===== src/rtl/rc4_pkg.sv =====
// rtl/rc4_pkg.sv - shared RC4 datapath types and default widths
package rc4_pkg;

  localparam int RC4_ADDR_W = 8;
  localparam int RC4_DATA_W = 8;
  localparam int RC4_KEY_W  = 24;

  typedef enum logic [2:0] {
    PH_IDLE = 3'd0,
    PH_INIT = 3'd1,
    PH_KSA  = 3'd2,
    PH_PRGA = 3'd3,
    PH_DONE = 3'd4,
    PH_ERR  = 3'd5
  } phase_t;

endpackage


===== src/rtl/rc4_phase_ctrl_if.sv =====
// rtl/rc4_phase_ctrl_if.sv - controller-to-engine/memory signal bundle
interface rc4_phase_ctrl_if
  import rc4_pkg::*;
#(
  parameter int ADDR_W = RC4_ADDR_W,
  parameter int DATA_W = RC4_DATA_W,
  parameter int KEY_W  = RC4_KEY_W
) ();

  logic              start;
  logic [KEY_W-1:0]  key;
  logic [KEY_W-1:0]  key_q;

  logic              init_start;
  logic              ksa_start;
  logic              prga_start;
  logic              init_finished;
  logic              ksa_finished;
  logic              prga_finished;

  logic [ADDR_W-1:0] init_addr;
  logic [ADDR_W-1:0] ksa_addr;
  logic [ADDR_W-1:0] prga_addr;
  logic [DATA_W-1:0] init_wdata;
  logic [DATA_W-1:0] ksa_wdata;
  logic [DATA_W-1:0] prga_wdata;
  logic              init_we;
  logic              ksa_we;
  logic              prga_we;

  logic [ADDR_W-1:0] mem_addr;
  logic [DATA_W-1:0] mem_wdata;
  logic              mem_we;

  logic [2:0]        phase;
  logic              busy;
  logic              done;
  logic              error;

  modport master (
    input  start, key,
    input  init_finished, ksa_finished, prga_finished,
    input  init_addr, ksa_addr, prga_addr,
    input  init_wdata, ksa_wdata, prga_wdata,
    input  init_we, ksa_we, prga_we,
    output key_q, init_start, ksa_start, prga_start,
    output mem_addr, mem_wdata, mem_we,
    output phase, busy, done, error
  );

  modport slave (
    output start, key,
    output init_finished, ksa_finished, prga_finished,
    output init_addr, ksa_addr, prga_addr,
    output init_wdata, ksa_wdata, prga_wdata,
    output init_we, ksa_we, prga_we,
    input  key_q, init_start, ksa_start, prga_start,
    input  mem_addr, mem_wdata, mem_we,
    input  phase, busy, done, error
  );

endinterface


===== src/rtl/rise_detect.sv =====
// rtl/rise_detect.sv - registered rising-edge detector with re-arm on phase entry
module rise_detect (
  input  logic clk,
  input  logic clr,
  input  logic arm,
  input  logic en,
  input  logic d,
  output logic rise
);

  logic prev;

  // On arm the history is cleared and reloaded with the live level, so a level
  // left high by an earlier run counts as already seen rather than as an edge.
  always_ff @(posedge clk or posedge clr) begin
    if (clr) begin
      prev <= 1'b0;
    end else if (arm || en) begin
      prev <= d;
    end
  end

  assign rise = en & d & ~prev;

endmodule


===== src/rtl/rc4_phase_ctrl.sv =====
// rtl/rc4_phase_ctrl.sv - RC4 phase sequencer and S-memory port arbiter
module rc4_phase_ctrl
  import rc4_pkg::*;
#(
  parameter int ADDR_W  = RC4_ADDR_W,
  parameter int DATA_W  = RC4_DATA_W,
  parameter int KEY_W   = RC4_KEY_W,
  parameter int TIMEOUT = 4096
) (
  input  logic             clk,
  input  logic             clr,
  rc4_phase_ctrl_if.master bus
);

  localparam logic [2:0] S_IDLE = 3'(PH_IDLE);
  localparam logic [2:0] S_INIT = 3'(PH_INIT);
  localparam logic [2:0] S_KSA  = 3'(PH_KSA);
  localparam logic [2:0] S_PRGA = 3'(PH_PRGA);
  localparam logic [2:0] S_DONE = 3'(PH_DONE);
  localparam logic [2:0] S_ERR  = 3'(PH_ERR);

  // Counter only needs to reach TIMEOUT-1.
  localparam int              WD_W    = (TIMEOUT > 2) ? $clog2(TIMEOUT) : 1;
  localparam logic [WD_W-1:0] WD_LAST = WD_W'(TIMEOUT - 1);

  logic [2:0]        state;
  logic [2:0]        state_nxt;
  logic              idle_like;
  logic              accept;
  logic              busy_w;
  logic              wd_expired;
  logic [WD_W-1:0]   wd_cnt;
  logic [KEY_W-1:0]  key_r;

  logic              enter_init;
  logic              enter_ksa;
  logic              enter_prga;
  logic              init_rise;
  logic              ksa_rise;
  logic              prga_rise;

  logic              init_start_r;
  logic              ksa_start_r;
  logic              prga_start_r;

  logic [ADDR_W-1:0] addr_mux;
  logic [DATA_W-1:0] wdata_mux;
  logic              we_mux;

  assign idle_like  = (state == S_IDLE) || (state == S_DONE) || (state == S_ERR);
  assign busy_w     = (state == S_INIT) || (state == S_KSA) || (state == S_PRGA);
  assign accept     = idle_like && bus.start;
  assign wd_expired = (TIMEOUT != 0) && (wd_cnt == WD_LAST);

  assign enter_init = (state_nxt == S_INIT) && (state != S_INIT);
  assign enter_ksa  = (state_nxt == S_KSA)  && (state != S_KSA);
  assign enter_prga = (state_nxt == S_PRGA) && (state != S_PRGA);

  rise_detect u_init_rise (
    .clk  (clk),
    .clr  (clr),
    .arm  (enter_init),
    .en   (state == S_INIT),
    .d    (bus.init_finished),
    .rise (init_rise)
  );

  rise_detect u_ksa_rise (
    .clk  (clk),
    .clr  (clr),
    .arm  (enter_ksa),
    .en   (state == S_KSA),
    .d    (bus.ksa_finished),
    .rise (ksa_rise)
  );

  rise_detect u_prga_rise (
    .clk  (clk),
    .clr  (clr),
    .arm  (enter_prga),
    .en   (state == S_PRGA),
    .d    (bus.prga_finished),
    .rise (prga_rise)
  );

  // Next phase: a finished edge beats a simultaneous watchdog expiry.
  always_comb begin
    state_nxt = state;
    case (state)
      S_IDLE, S_DONE, S_ERR: if (bus.start) state_nxt = S_INIT;
      S_INIT: begin
        if (init_rise)       state_nxt = S_KSA;
        else if (wd_expired) state_nxt = S_ERR;
      end
      S_KSA: begin
        if (ksa_rise)        state_nxt = S_PRGA;
        else if (wd_expired) state_nxt = S_ERR;
      end
      S_PRGA: begin
        if (prga_rise)       state_nxt = S_DONE;
        else if (wd_expired) state_nxt = S_ERR;
      end
      default: state_nxt = S_IDLE;
    endcase
  end

  // Phase register.
  always_ff @(posedge clk or posedge clr) begin
    if (clr) begin
      state <= S_IDLE;
    end else begin
      state <= state_nxt;
    end
  end

  // Watchdog: restarts on every phase change, counts busy cycles, saturates.
  always_ff @(posedge clk or posedge clr) begin
    if (clr) begin
      wd_cnt <= '0;
    end else if (state_nxt != state) begin
      wd_cnt <= '0;
    end else if (busy_w && (wd_cnt != '1)) begin
      wd_cnt <= wd_cnt + 1'b1;
    end
  end

  // Key is captured only when a run is accepted; busy-time starts leave it alone.
  always_ff @(posedge clk or posedge clr) begin
    if (clr) begin
      key_r <= '0;
    end else if (accept) begin
      key_r <= bus.key;
    end
  end

  // Engine start pulses, high for the first cycle of their phase.
  always_ff @(posedge clk or posedge clr) begin
    if (clr) begin
      init_start_r <= 1'b0;
      ksa_start_r  <= 1'b0;
      prga_start_r <= 1'b0;
    end else begin
      init_start_r <= enter_init;
      ksa_start_r  <= enter_ksa;
      prga_start_r <= enter_prga;
    end
  end

  // Memory port goes to the engine owning the current phase; parked otherwise.
  always_comb begin
    addr_mux  = '0;
    wdata_mux = '0;
    we_mux    = 1'b0;
    case (state)
      S_INIT: begin
        addr_mux  = bus.init_addr;
        wdata_mux = bus.init_wdata;
        we_mux    = bus.init_we;
      end
      S_KSA: begin
        addr_mux  = bus.ksa_addr;
        wdata_mux = bus.ksa_wdata;
        we_mux    = bus.ksa_we;
      end
      S_PRGA: begin
        addr_mux  = bus.prga_addr;
        wdata_mux = bus.prga_wdata;
        we_mux    = bus.prga_we;
      end
      default: ;
    endcase
  end

  assign bus.mem_addr   = addr_mux;
  assign bus.mem_wdata  = wdata_mux;
  assign bus.mem_we     = we_mux;
  assign bus.key_q      = key_r;
  assign bus.init_start = init_start_r;
  assign bus.ksa_start  = ksa_start_r;
  assign bus.prga_start = prga_start_r;
  assign bus.phase      = state;
  assign bus.busy       = busy_w;
  assign bus.done       = (state == S_DONE);
  assign bus.error      = (state == S_ERR);

endmodule


===== src/flat_wrapper.sv =====
// flat-port wrapper written by rule: the top's interface ports become plain ports
module rc4_phase_ctrl_flat import rc4_pkg::*;
#(
  parameter int ADDR_W  = RC4_ADDR_W,
  parameter int DATA_W  = RC4_DATA_W,
  parameter int KEY_W   = RC4_KEY_W,
  parameter int TIMEOUT = 4096
)
  (clk, clr, bus_start, bus_key, bus_init_finished, bus_ksa_finished, bus_prga_finished, bus_init_addr, bus_ksa_addr, bus_prga_addr, bus_init_wdata, bus_ksa_wdata, bus_prga_wdata, bus_init_we, bus_ksa_we, bus_prga_we, bus_key_q, bus_init_start, bus_ksa_start, bus_prga_start, bus_mem_addr, bus_mem_wdata, bus_mem_we, bus_phase, bus_busy, bus_done, bus_error);
  rc4_phase_ctrl_if #(.ADDR_W(ADDR_W), .DATA_W(DATA_W), .KEY_W(KEY_W)) bus_i ();
  input  logic clk;
  input  logic clr;
  input wire logic [$bits(bus_i.start)-1:0] bus_start;
  input wire logic [$bits(bus_i.key)-1:0] bus_key;
  input wire logic [$bits(bus_i.init_finished)-1:0] bus_init_finished;
  input wire logic [$bits(bus_i.ksa_finished)-1:0] bus_ksa_finished;
  input wire logic [$bits(bus_i.prga_finished)-1:0] bus_prga_finished;
  input wire logic [$bits(bus_i.init_addr)-1:0] bus_init_addr;
  input wire logic [$bits(bus_i.ksa_addr)-1:0] bus_ksa_addr;
  input wire logic [$bits(bus_i.prga_addr)-1:0] bus_prga_addr;
  input wire logic [$bits(bus_i.init_wdata)-1:0] bus_init_wdata;
  input wire logic [$bits(bus_i.ksa_wdata)-1:0] bus_ksa_wdata;
  input wire logic [$bits(bus_i.prga_wdata)-1:0] bus_prga_wdata;
  input wire logic [$bits(bus_i.init_we)-1:0] bus_init_we;
  input wire logic [$bits(bus_i.ksa_we)-1:0] bus_ksa_we;
  input wire logic [$bits(bus_i.prga_we)-1:0] bus_prga_we;
  output wire logic [$bits(bus_i.key_q)-1:0] bus_key_q;
  output wire logic [$bits(bus_i.init_start)-1:0] bus_init_start;
  output wire logic [$bits(bus_i.ksa_start)-1:0] bus_ksa_start;
  output wire logic [$bits(bus_i.prga_start)-1:0] bus_prga_start;
  output wire logic [$bits(bus_i.mem_addr)-1:0] bus_mem_addr;
  output wire logic [$bits(bus_i.mem_wdata)-1:0] bus_mem_wdata;
  output wire logic [$bits(bus_i.mem_we)-1:0] bus_mem_we;
  output wire logic [$bits(bus_i.phase)-1:0] bus_phase;
  output wire logic [$bits(bus_i.busy)-1:0] bus_busy;
  output wire logic [$bits(bus_i.done)-1:0] bus_done;
  output wire logic [$bits(bus_i.error)-1:0] bus_error;
  assign bus_i.start = bus_start;
  assign bus_i.key = bus_key;
  assign bus_i.init_finished = bus_init_finished;
  assign bus_i.ksa_finished = bus_ksa_finished;
  assign bus_i.prga_finished = bus_prga_finished;
  assign bus_i.init_addr = bus_init_addr;
  assign bus_i.ksa_addr = bus_ksa_addr;
  assign bus_i.prga_addr = bus_prga_addr;
  assign bus_i.init_wdata = bus_init_wdata;
  assign bus_i.ksa_wdata = bus_ksa_wdata;
  assign bus_i.prga_wdata = bus_prga_wdata;
  assign bus_i.init_we = bus_init_we;
  assign bus_i.ksa_we = bus_ksa_we;
  assign bus_i.prga_we = bus_prga_we;
  assign bus_key_q = bus_i.key_q;
  assign bus_init_start = bus_i.init_start;
  assign bus_ksa_start = bus_i.ksa_start;
  assign bus_prga_start = bus_i.prga_start;
  assign bus_mem_addr = bus_i.mem_addr;
  assign bus_mem_wdata = bus_i.mem_wdata;
  assign bus_mem_we = bus_i.mem_we;
  assign bus_phase = bus_i.phase;
  assign bus_busy = bus_i.busy;
  assign bus_done = bus_i.done;
  assign bus_error = bus_i.error;
  rc4_phase_ctrl #(.ADDR_W(ADDR_W), .DATA_W(DATA_W), .KEY_W(KEY_W), .TIMEOUT(TIMEOUT)) u_core (.clk(clk), .clr(clr), .bus(bus_i));
endmodule

===== config.mk =====
export PLATFORM = asap7
export DESIGN_NAME = rc4_phase_ctrl_flat
export DESIGN_NICKNAME = d
export VERILOG_FILES = /design/src/rtl/rc4_pkg.sv /design/src/rtl/rc4_phase_ctrl_if.sv /design/src/rtl/rise_detect.sv /design/src/rtl/rc4_phase_ctrl.sv /design/src/flat_wrapper.sv
export SDC_FILE = /design/constraint.sdc
export NUM_CORES = 1
export LEC_CHECK = 0
export ABC_AREA = 0
export ABC_CLOCK_PERIOD_IN_PS = 1150
export BUFFER_PORTS_ARGS = -buffer_cell BUFx2_ASAP7_75t_R
export CORE_MARGIN = 1
export CORE_UTILIZATION = 54
export CORNER = WC
export CTS_CLUSTER_DIAMETER = 20
export DETAILED_ROUTE_END_ITERATION = 8
export HOLD_SLACK_MARGIN = 12.0
export PLACE_DENSITY = 0.95
export SYNTH_ARGS = -nofsm -noshare
export SYNTH_HDL_FRONTEND = slang
export SYNTH_SLANG_ARGS = --single-unit

===== constraint.sdc =====
# times in ps, capacitances in fF
create_clock -name clk -period 1150 [get_ports clk]
set_clock_uncertainty 20 [all_clocks]
set_input_delay 230 -clock clk [delete_from_list [all_inputs] [get_ports clk]]
set_output_delay 230 -clock clk [all_outputs]
set_load 2 [all_outputs]

-- Word-level counts from Yosys, hierarchy flattened
Cells that the tools add are included.
- word-level logic and storage cells: 59
- input port bits: 81
- output and inout port bits: 50
- register bits after elaboration: 45
- equal/unequal tests: 14
- multiplexer cells: 11
- reduce and logical (&&, ||, !) cells: 15
- $add $sub $neg: 1
- bitwise gates (word level): 9
- operators with widths (cell ; number):
    8-bit one-hot mux with 3 select lines ; 2
    12-bit 2-to-1 mux ; 2
    3-bit 2-to-1 mux ; 5
    12-bit by 1-bit adder with 12-bit output, second input constant ; 1
    12-bit equality test, second input constant ; 1
    3-bit by 2-bit equality test with 1-bit output, second input constant ; 4
    12-bit != test, second input constant ; 1
    3-bit one-hot mux with 4 select lines ; 1
    1-bit logical OR ; 7
    1-bit AND ; 6
    3-bit by 1-bit equality test with 1-bit output, second input constant ; 2
    3-bit equality test, second input constant ; 2
    3-bit by 2-bit != test with 1-bit output, second input constant ; 2
    1-bit logical AND ; 5
    3-bit zero test ; 1
    3-bit by 1-bit != test with 1-bit output, second input constant ; 1
    3-bit != test ; 1
    1-bit inverter ; 3
    1-bit one-hot mux with 3 select lines ; 1
    3-bit OR reduction ; 1
    2-bit nonzero test ; 1

-- Logic depth before layout (Yosys ltp)
- depth in word-level cells: 8
- depth in mapped cells: 7
- depth with buffers taken out: 6

-- Cells and area by module
Synthesis repeated with hierarchy kept, for this count alone.
- cells, all modules: 322
- area total of the unflattened synthesis: 42.267 um^2
- by module, submodules not included (module ; instances ; cells each ; sequential area each (um^2) ; area each (um^2)):
    rc4_phase_ctrl ; 1 ; 301 ; 15.921 ; 39.556
    rise_detect ; 3 ; 7 ; 0.379 ; 0.904

-- Worst setup path after synthesis
Ideal clock, no wire load.
- path type: input -> output
- start: in bus_ksa_wdata[0]
- end: out bus_mem_wdata[0]
- data required time: 900.0 ps
- arrival time: 356.0 ps
- path buffers: 0
- setup slack: 544.0 ps
- stages on the path: 4
- cells stage by stage: AND2x2 -> AO21x1 -> AO22x1 -> AND2x2
- word-level cells in the longest chain between the ends: 1
- RTL lines (what ; RTL line ; RTL):
    start, declared ; flat_wrapper.sv:22 ; input wire logic [$bits(bus_i.ksa_wdata)-1:0] bus_ksa_wdata;
    8-bit one-hot mux with 3 select lines ; rc4_phase_ctrl.sv:154 ; case (state)
    end, declared ; flat_wrapper.sv:32 ; output wire logic [$bits(bus_i.mem_wdata)-1:0] bus_mem_wdata;
No other way between the ends.

-- Worst setup path after layout
- start: reg u_core.state[0], in the netlist u_core.bus.phase[0]
- end: out bus_mem_addr[4]
- word-level cells in the longest chain between the ends: 2
- elaborated cells on any way between the ends: 4
- those cells by class: eq/ne: 3; mux: 1
- RTL lines (what ; RTL line ; RTL):
    start, declared ; rc4_phase_ctrl.sv:26 ; logic [2:0] state;
    start signal, assigned ; rc4_phase_ctrl.sv:112 ; state <= state_nxt;
    3-bit by 2-bit equality test with 1-bit output or 3-bit by 1-bit equality test with 1-bit output (tied branches) ; rc4_phase_ctrl.sv:154 ;
    8-bit one-hot mux with 3 select lines (*) ; rc4_phase_ctrl.sv:154 ;
    end, declared ; flat_wrapper.sv:31 ; output wire logic [$bits(bus_i.mem_addr)-1:0] bus_mem_addr;
Every way passes the cells marked *; elsewhere a longest branch is shown, timed or not.

==> out/qor.log <==
qor: outcome.outcome completed
qor: hold_path.min_path_cells 2
qor: critical_path.critPathBufInv 3
qor: place.dpl.cell_count 524
qor: yosys.synth_flop_cell DFFASRHQNx1
qor: yosys.mappedNetlistArea 40.8 µm²
qor: sta.hold_viol_final 0
qor: critical_path.worstSetupPathType reg -> out
qor: power.intPower 125 µW
qor: yosys.postSynth.asyncResetShare 100%
qor: critical_path.r2r.worst_path.cells 7
qor: yosys.ys_ff_latch 45
qor: global_route.grt_pass1_vias 3317
qor: clock_tree.cts.reportedPaths.clkPinSlew 68 ps
qor: yosys.synth_top_area_share 41.8%
qor: global_route.pin_count_of_the_biggest_net_entering_global_routing 34
qor: power.power.density 3970 mW/mm²
qor: cells_and_area.area.sequential 17.1 µm²
qor: yosys.synth-compound-area-share 21.3%
qor: clock_tree.clockRootBuffer BUFx2
qor: drt.drc 0
qor: clock_tree.ctsResizeCount 0
qor: power.power.leakage 0.543 µW
qor: yosys.synth_largest_area_cell DFFASRHQNx1
qor: critical_path.critPathArrivalTime 636 ps
qor: global_route.globalRouteOverflowTotal 0
qor: sta.rsz_0062_raised_after_global_routing false
qor: floorplan.floorplan.io_pins 131
qor: cells_and_area.layout.filler_cells 390
qor: floorplan.initial_utilization 56.4%
qor: place.hpwlAfterDp 762 µm
qor: cells_and_area.area_added_between_synthesis_and_finish 30.2%
qor: drt.routedWlPerCell 1.77 µm
qor: sta.finalCriticalPeriod 886 ps
qor: floorplan.floorplan.die.width 10.7 µm
qor: drt.detailed_route_vias_per_instance 6.32
qor: clock_tree.cts-buffers-inserted 5
qor: floorplan.die_h 10.7 µm
qor: critical_path.start_kind register
qor: sta.setup-tns-final 0 ps
qor: power.peak_supply_drop 1.09 mV
qor: yosys.yosys.area_share.xor_xnor 2.36%
qor: yosys.synth_cell_type_count 28
qor: floorplan.num_rows 31
qor: yosys.ys_warn_count 1
qor: yosys.synth-seq-area-share 41.8%
qor: critical_path.cpLargestDelayFamily buffers and inverters
qor: sta.setup_viol_count_final 0
qor: drt.vias 3363
qor: floorplan.design.die.area 114 µm²
qor: clock_tree.cts_max_level 2
qor: drt.wirelength 943 µm
qor: yosys.synth_cells 306
qor: sta.tightest_slew 286 ps
qor: cells_and_area.multi_input_area 20.4 µm²
qor: clock_tree.post-cts-setup-buffers 0
qor: power.total_switching_power 84.8 µW
qor: cells_and_area.nets 550
qor: global_route.groute.usage.overall 10.1%
qor: yosys.synth_simple_gate_area_share 26.4%
qor: power.p_comb_share 63.2%
qor: drt.dr.first_iter.drc_count 96
qor: critical_path.critPathMaxFanout 33
qor: hold_path.hp-class reg -> reg
qor: critical_path.crit-reg2reg-launch u_core.bus.phase[0]$_DFF_PP0_
qor: hold_path.worstHoldStart u_core.wd_cnt[11]$_DFFE_PP0P_
qor: yosys.synth.top_cells.by_count DFFASRHQNx1, AND2x2, INVx1
qor: yosys.synth_adder_area_share 0%
qor: power.p_seq_share 28.7%
qor: yosys.main_combinational_cell_family_by_area_after_synthesis simple AND/OR/NAND/NOR gates
qor: yosys.yosys.cell_count.top_type DFFASRHQNx1
qor: power.clockPowerShare 8.1%
qor: critical_path.worst_path_largest_cell_delay 147 ps
qor: critical_path.timing.critical_path.cells BUFx2 > INVx1 > AND2x2 > AO22x1 > AND2x2 > BUFx2
qor: run.maxCapViolations 0
qor: clock_tree.clock_path_buffers 2
qor: critical_path.reg2reg_setup_slack 311 ps
qor: sta.max-slew-margin-rel 10.8%
qor: sta.period_share 77.0%
qor: global_route.global_route_wire_length_before_repair 1500 µm
qor: sta.timing.fmax 1130 MHz
qor: drt.dr.pass1.iters 4
qor: critical_path.timing.critical_path.slowest_stage_cell INVx1
qor: drt.drtAntennaViolNets 0
qor: place.gp_congestion 0.555
qor: sta.slew_viol_final 0
qor: hold_path.hold-path-endpoint u_core.wd_cnt[11]$_DFFE_PP0P_
qor: place.io_buffers 130
qor: cells_and_area.post_layout_cell_count 532
qor: critical_path.timing.rr.end u_core.u_init_rise.prev$_DFFE_PP0P_
qor: clock_tree.insertion_delay 84 ps
qor: clock_tree.cts_tree done
qor: cells_and_area.antenna_cells_inserted 0
qor: power.power.share.switching 40.2%
qor: power.design_power_total 211 µW
qor: yosys.synth_area_leaders DFFASRHQNx1, AND2x2, OA21x2
qor: cells_and_area.share_of_cells_above_drive_strength_1 55.7%
qor: critical_path.timing.critical_path.to_type output pin
qor: clock_tree.number_of_clock_sinks 45
qor: yosys.syn_avg_cell_area 0.133 µm²
qor: floorplan.core_area 72.3 µm²
qor: clock_tree.holdBufCountCts 0
qor: critical_path.crit_required 900 ps
==> area by class of cell <==
type / instances / area share [%]
Clock buffer: 5 / 0.686
Tie cell: 45 / 3.71
Timing Repair Buffer: 133 / 18.3
Tap cell: 62 / 3.40
Sequential cell: 45 / 32.1
Clock inverter: 3 / 0.494
Multi-Input combinational cell: 204 / 38.4
Inverter: 35 / 2.91
==> power groups by stage <==
stage	logic [µW]	clock network [µW]	registers, µW
global placement	131	0	61.0
CTS	133	17.1	60.3
floorplan	105	0	59.8
detailed placement	133	0	61.4
global route	140	18.1	61.1
finish	133	17.2	60.4
==> through the flow <==
step	hold WS [ps]	worst slack [ps]	util, %	area (µm²)
4_1_cts	81.4	274	73.4	53.1
3_5_place_dp	83.9	337	72.6	52.5
3_3_place_gp	82.1	351	72.6	52.5
5_1_grt	85.9	236	73.4	53.1
2_1_floorplan	77.9	544	-	42.7
6_report	81.6	264	73.4	53.1
==> registers in the layout (all words and copies together), names as in the netlist <==
register	flops
u_core.bus.prga_start	1
u_core.u_ksa_rise.prev	1
u_core.bus.ksa_start	1
u_core.u_init_rise.prev	1
u_core.u_prga_rise.prev	1
u_core.bus.key_q	24
u_core.wd_cnt	12
u_core.bus.phase	3
u_core.bus.init_start	1
==> placed cells by master, fill, tap and decap left out, types with 3 or more instances in the layout <==
master and n:
AND2x2 40, AND3x1 7, AND3x2 7, AND4x2 5
AO21x1 25, AO22x1 17, BUFx2 138, DFFASRHQNx1 45
INVx1 34, NAND2x1 6, NOR2x1 9, OA21x2 27
OAI21x1 6, OR2x2 28, OR3x1 5, OR4x1 3
OR4x2 4, TIEHIx1 45, XOR2x2 6
==> routing by layer <==
metal / vias to the layer above / global-route usage, % / share of wire (%) / wire length [µm]
M7: - / 0 / 0 / 0
M2: 1704 / 20.0 / 30 / 282
M6: 0 / 0 / 0 / 0
M5: 0 / 5.59 / 12 / 113
M4: 103 / 4.11 / 11 / 104
M3: 263 / 20.2 / 47 / 442
M1: 1293 / - / - / -
==> how the worst max path moves through the flow <==
stage / slack (ps) / end / depth (start not counted) / from
6_report: 264 / bus_mem_addr[4] / 6 / u_core.bus.phase[0]$_DFF_PP0_
5_1_grt: 236 / bus_mem_addr[4] / 6 / u_core.bus.phase[0]$_DFF_PP0_
4_1_cts: 274 / bus_mem_addr[4] / 6 / u_core.bus.phase[0]$_DFF_PP0_
3_5_place_dp: 337 / u_core.u_init_rise.prev$_DFFE_PP0P_ / 7 / u_core.bus.phase[0]$_DFF_PP0_
3_3_place_gp: 351 / u_core.u_init_rise.prev$_DFFE_PP0P_ / 7 / u_core.bus.phase[0]$_DFF_PP0_
2_1_floorplan: 544 / bus_mem_wdata[0] / 4 / bus_ksa_wdata[0]
==> worst min-delay path, stage by stage, from the launching register on <==
cell         delay (ps)
DFFASRHQNx1         100
OAI21x1              16
AND3x2               23
==> logic make-up (layout without fill, tap and decap cells) <==
logic type	Yosys count	count (layout)
AOI/OAI and AO/OA	81	81
xor gates and xnor gates	6	6
buffers and inverters	56	176
DFF	45	45
other	1	45
and+or+nand+nor	117	117
(Power assumes the default switching activity.)
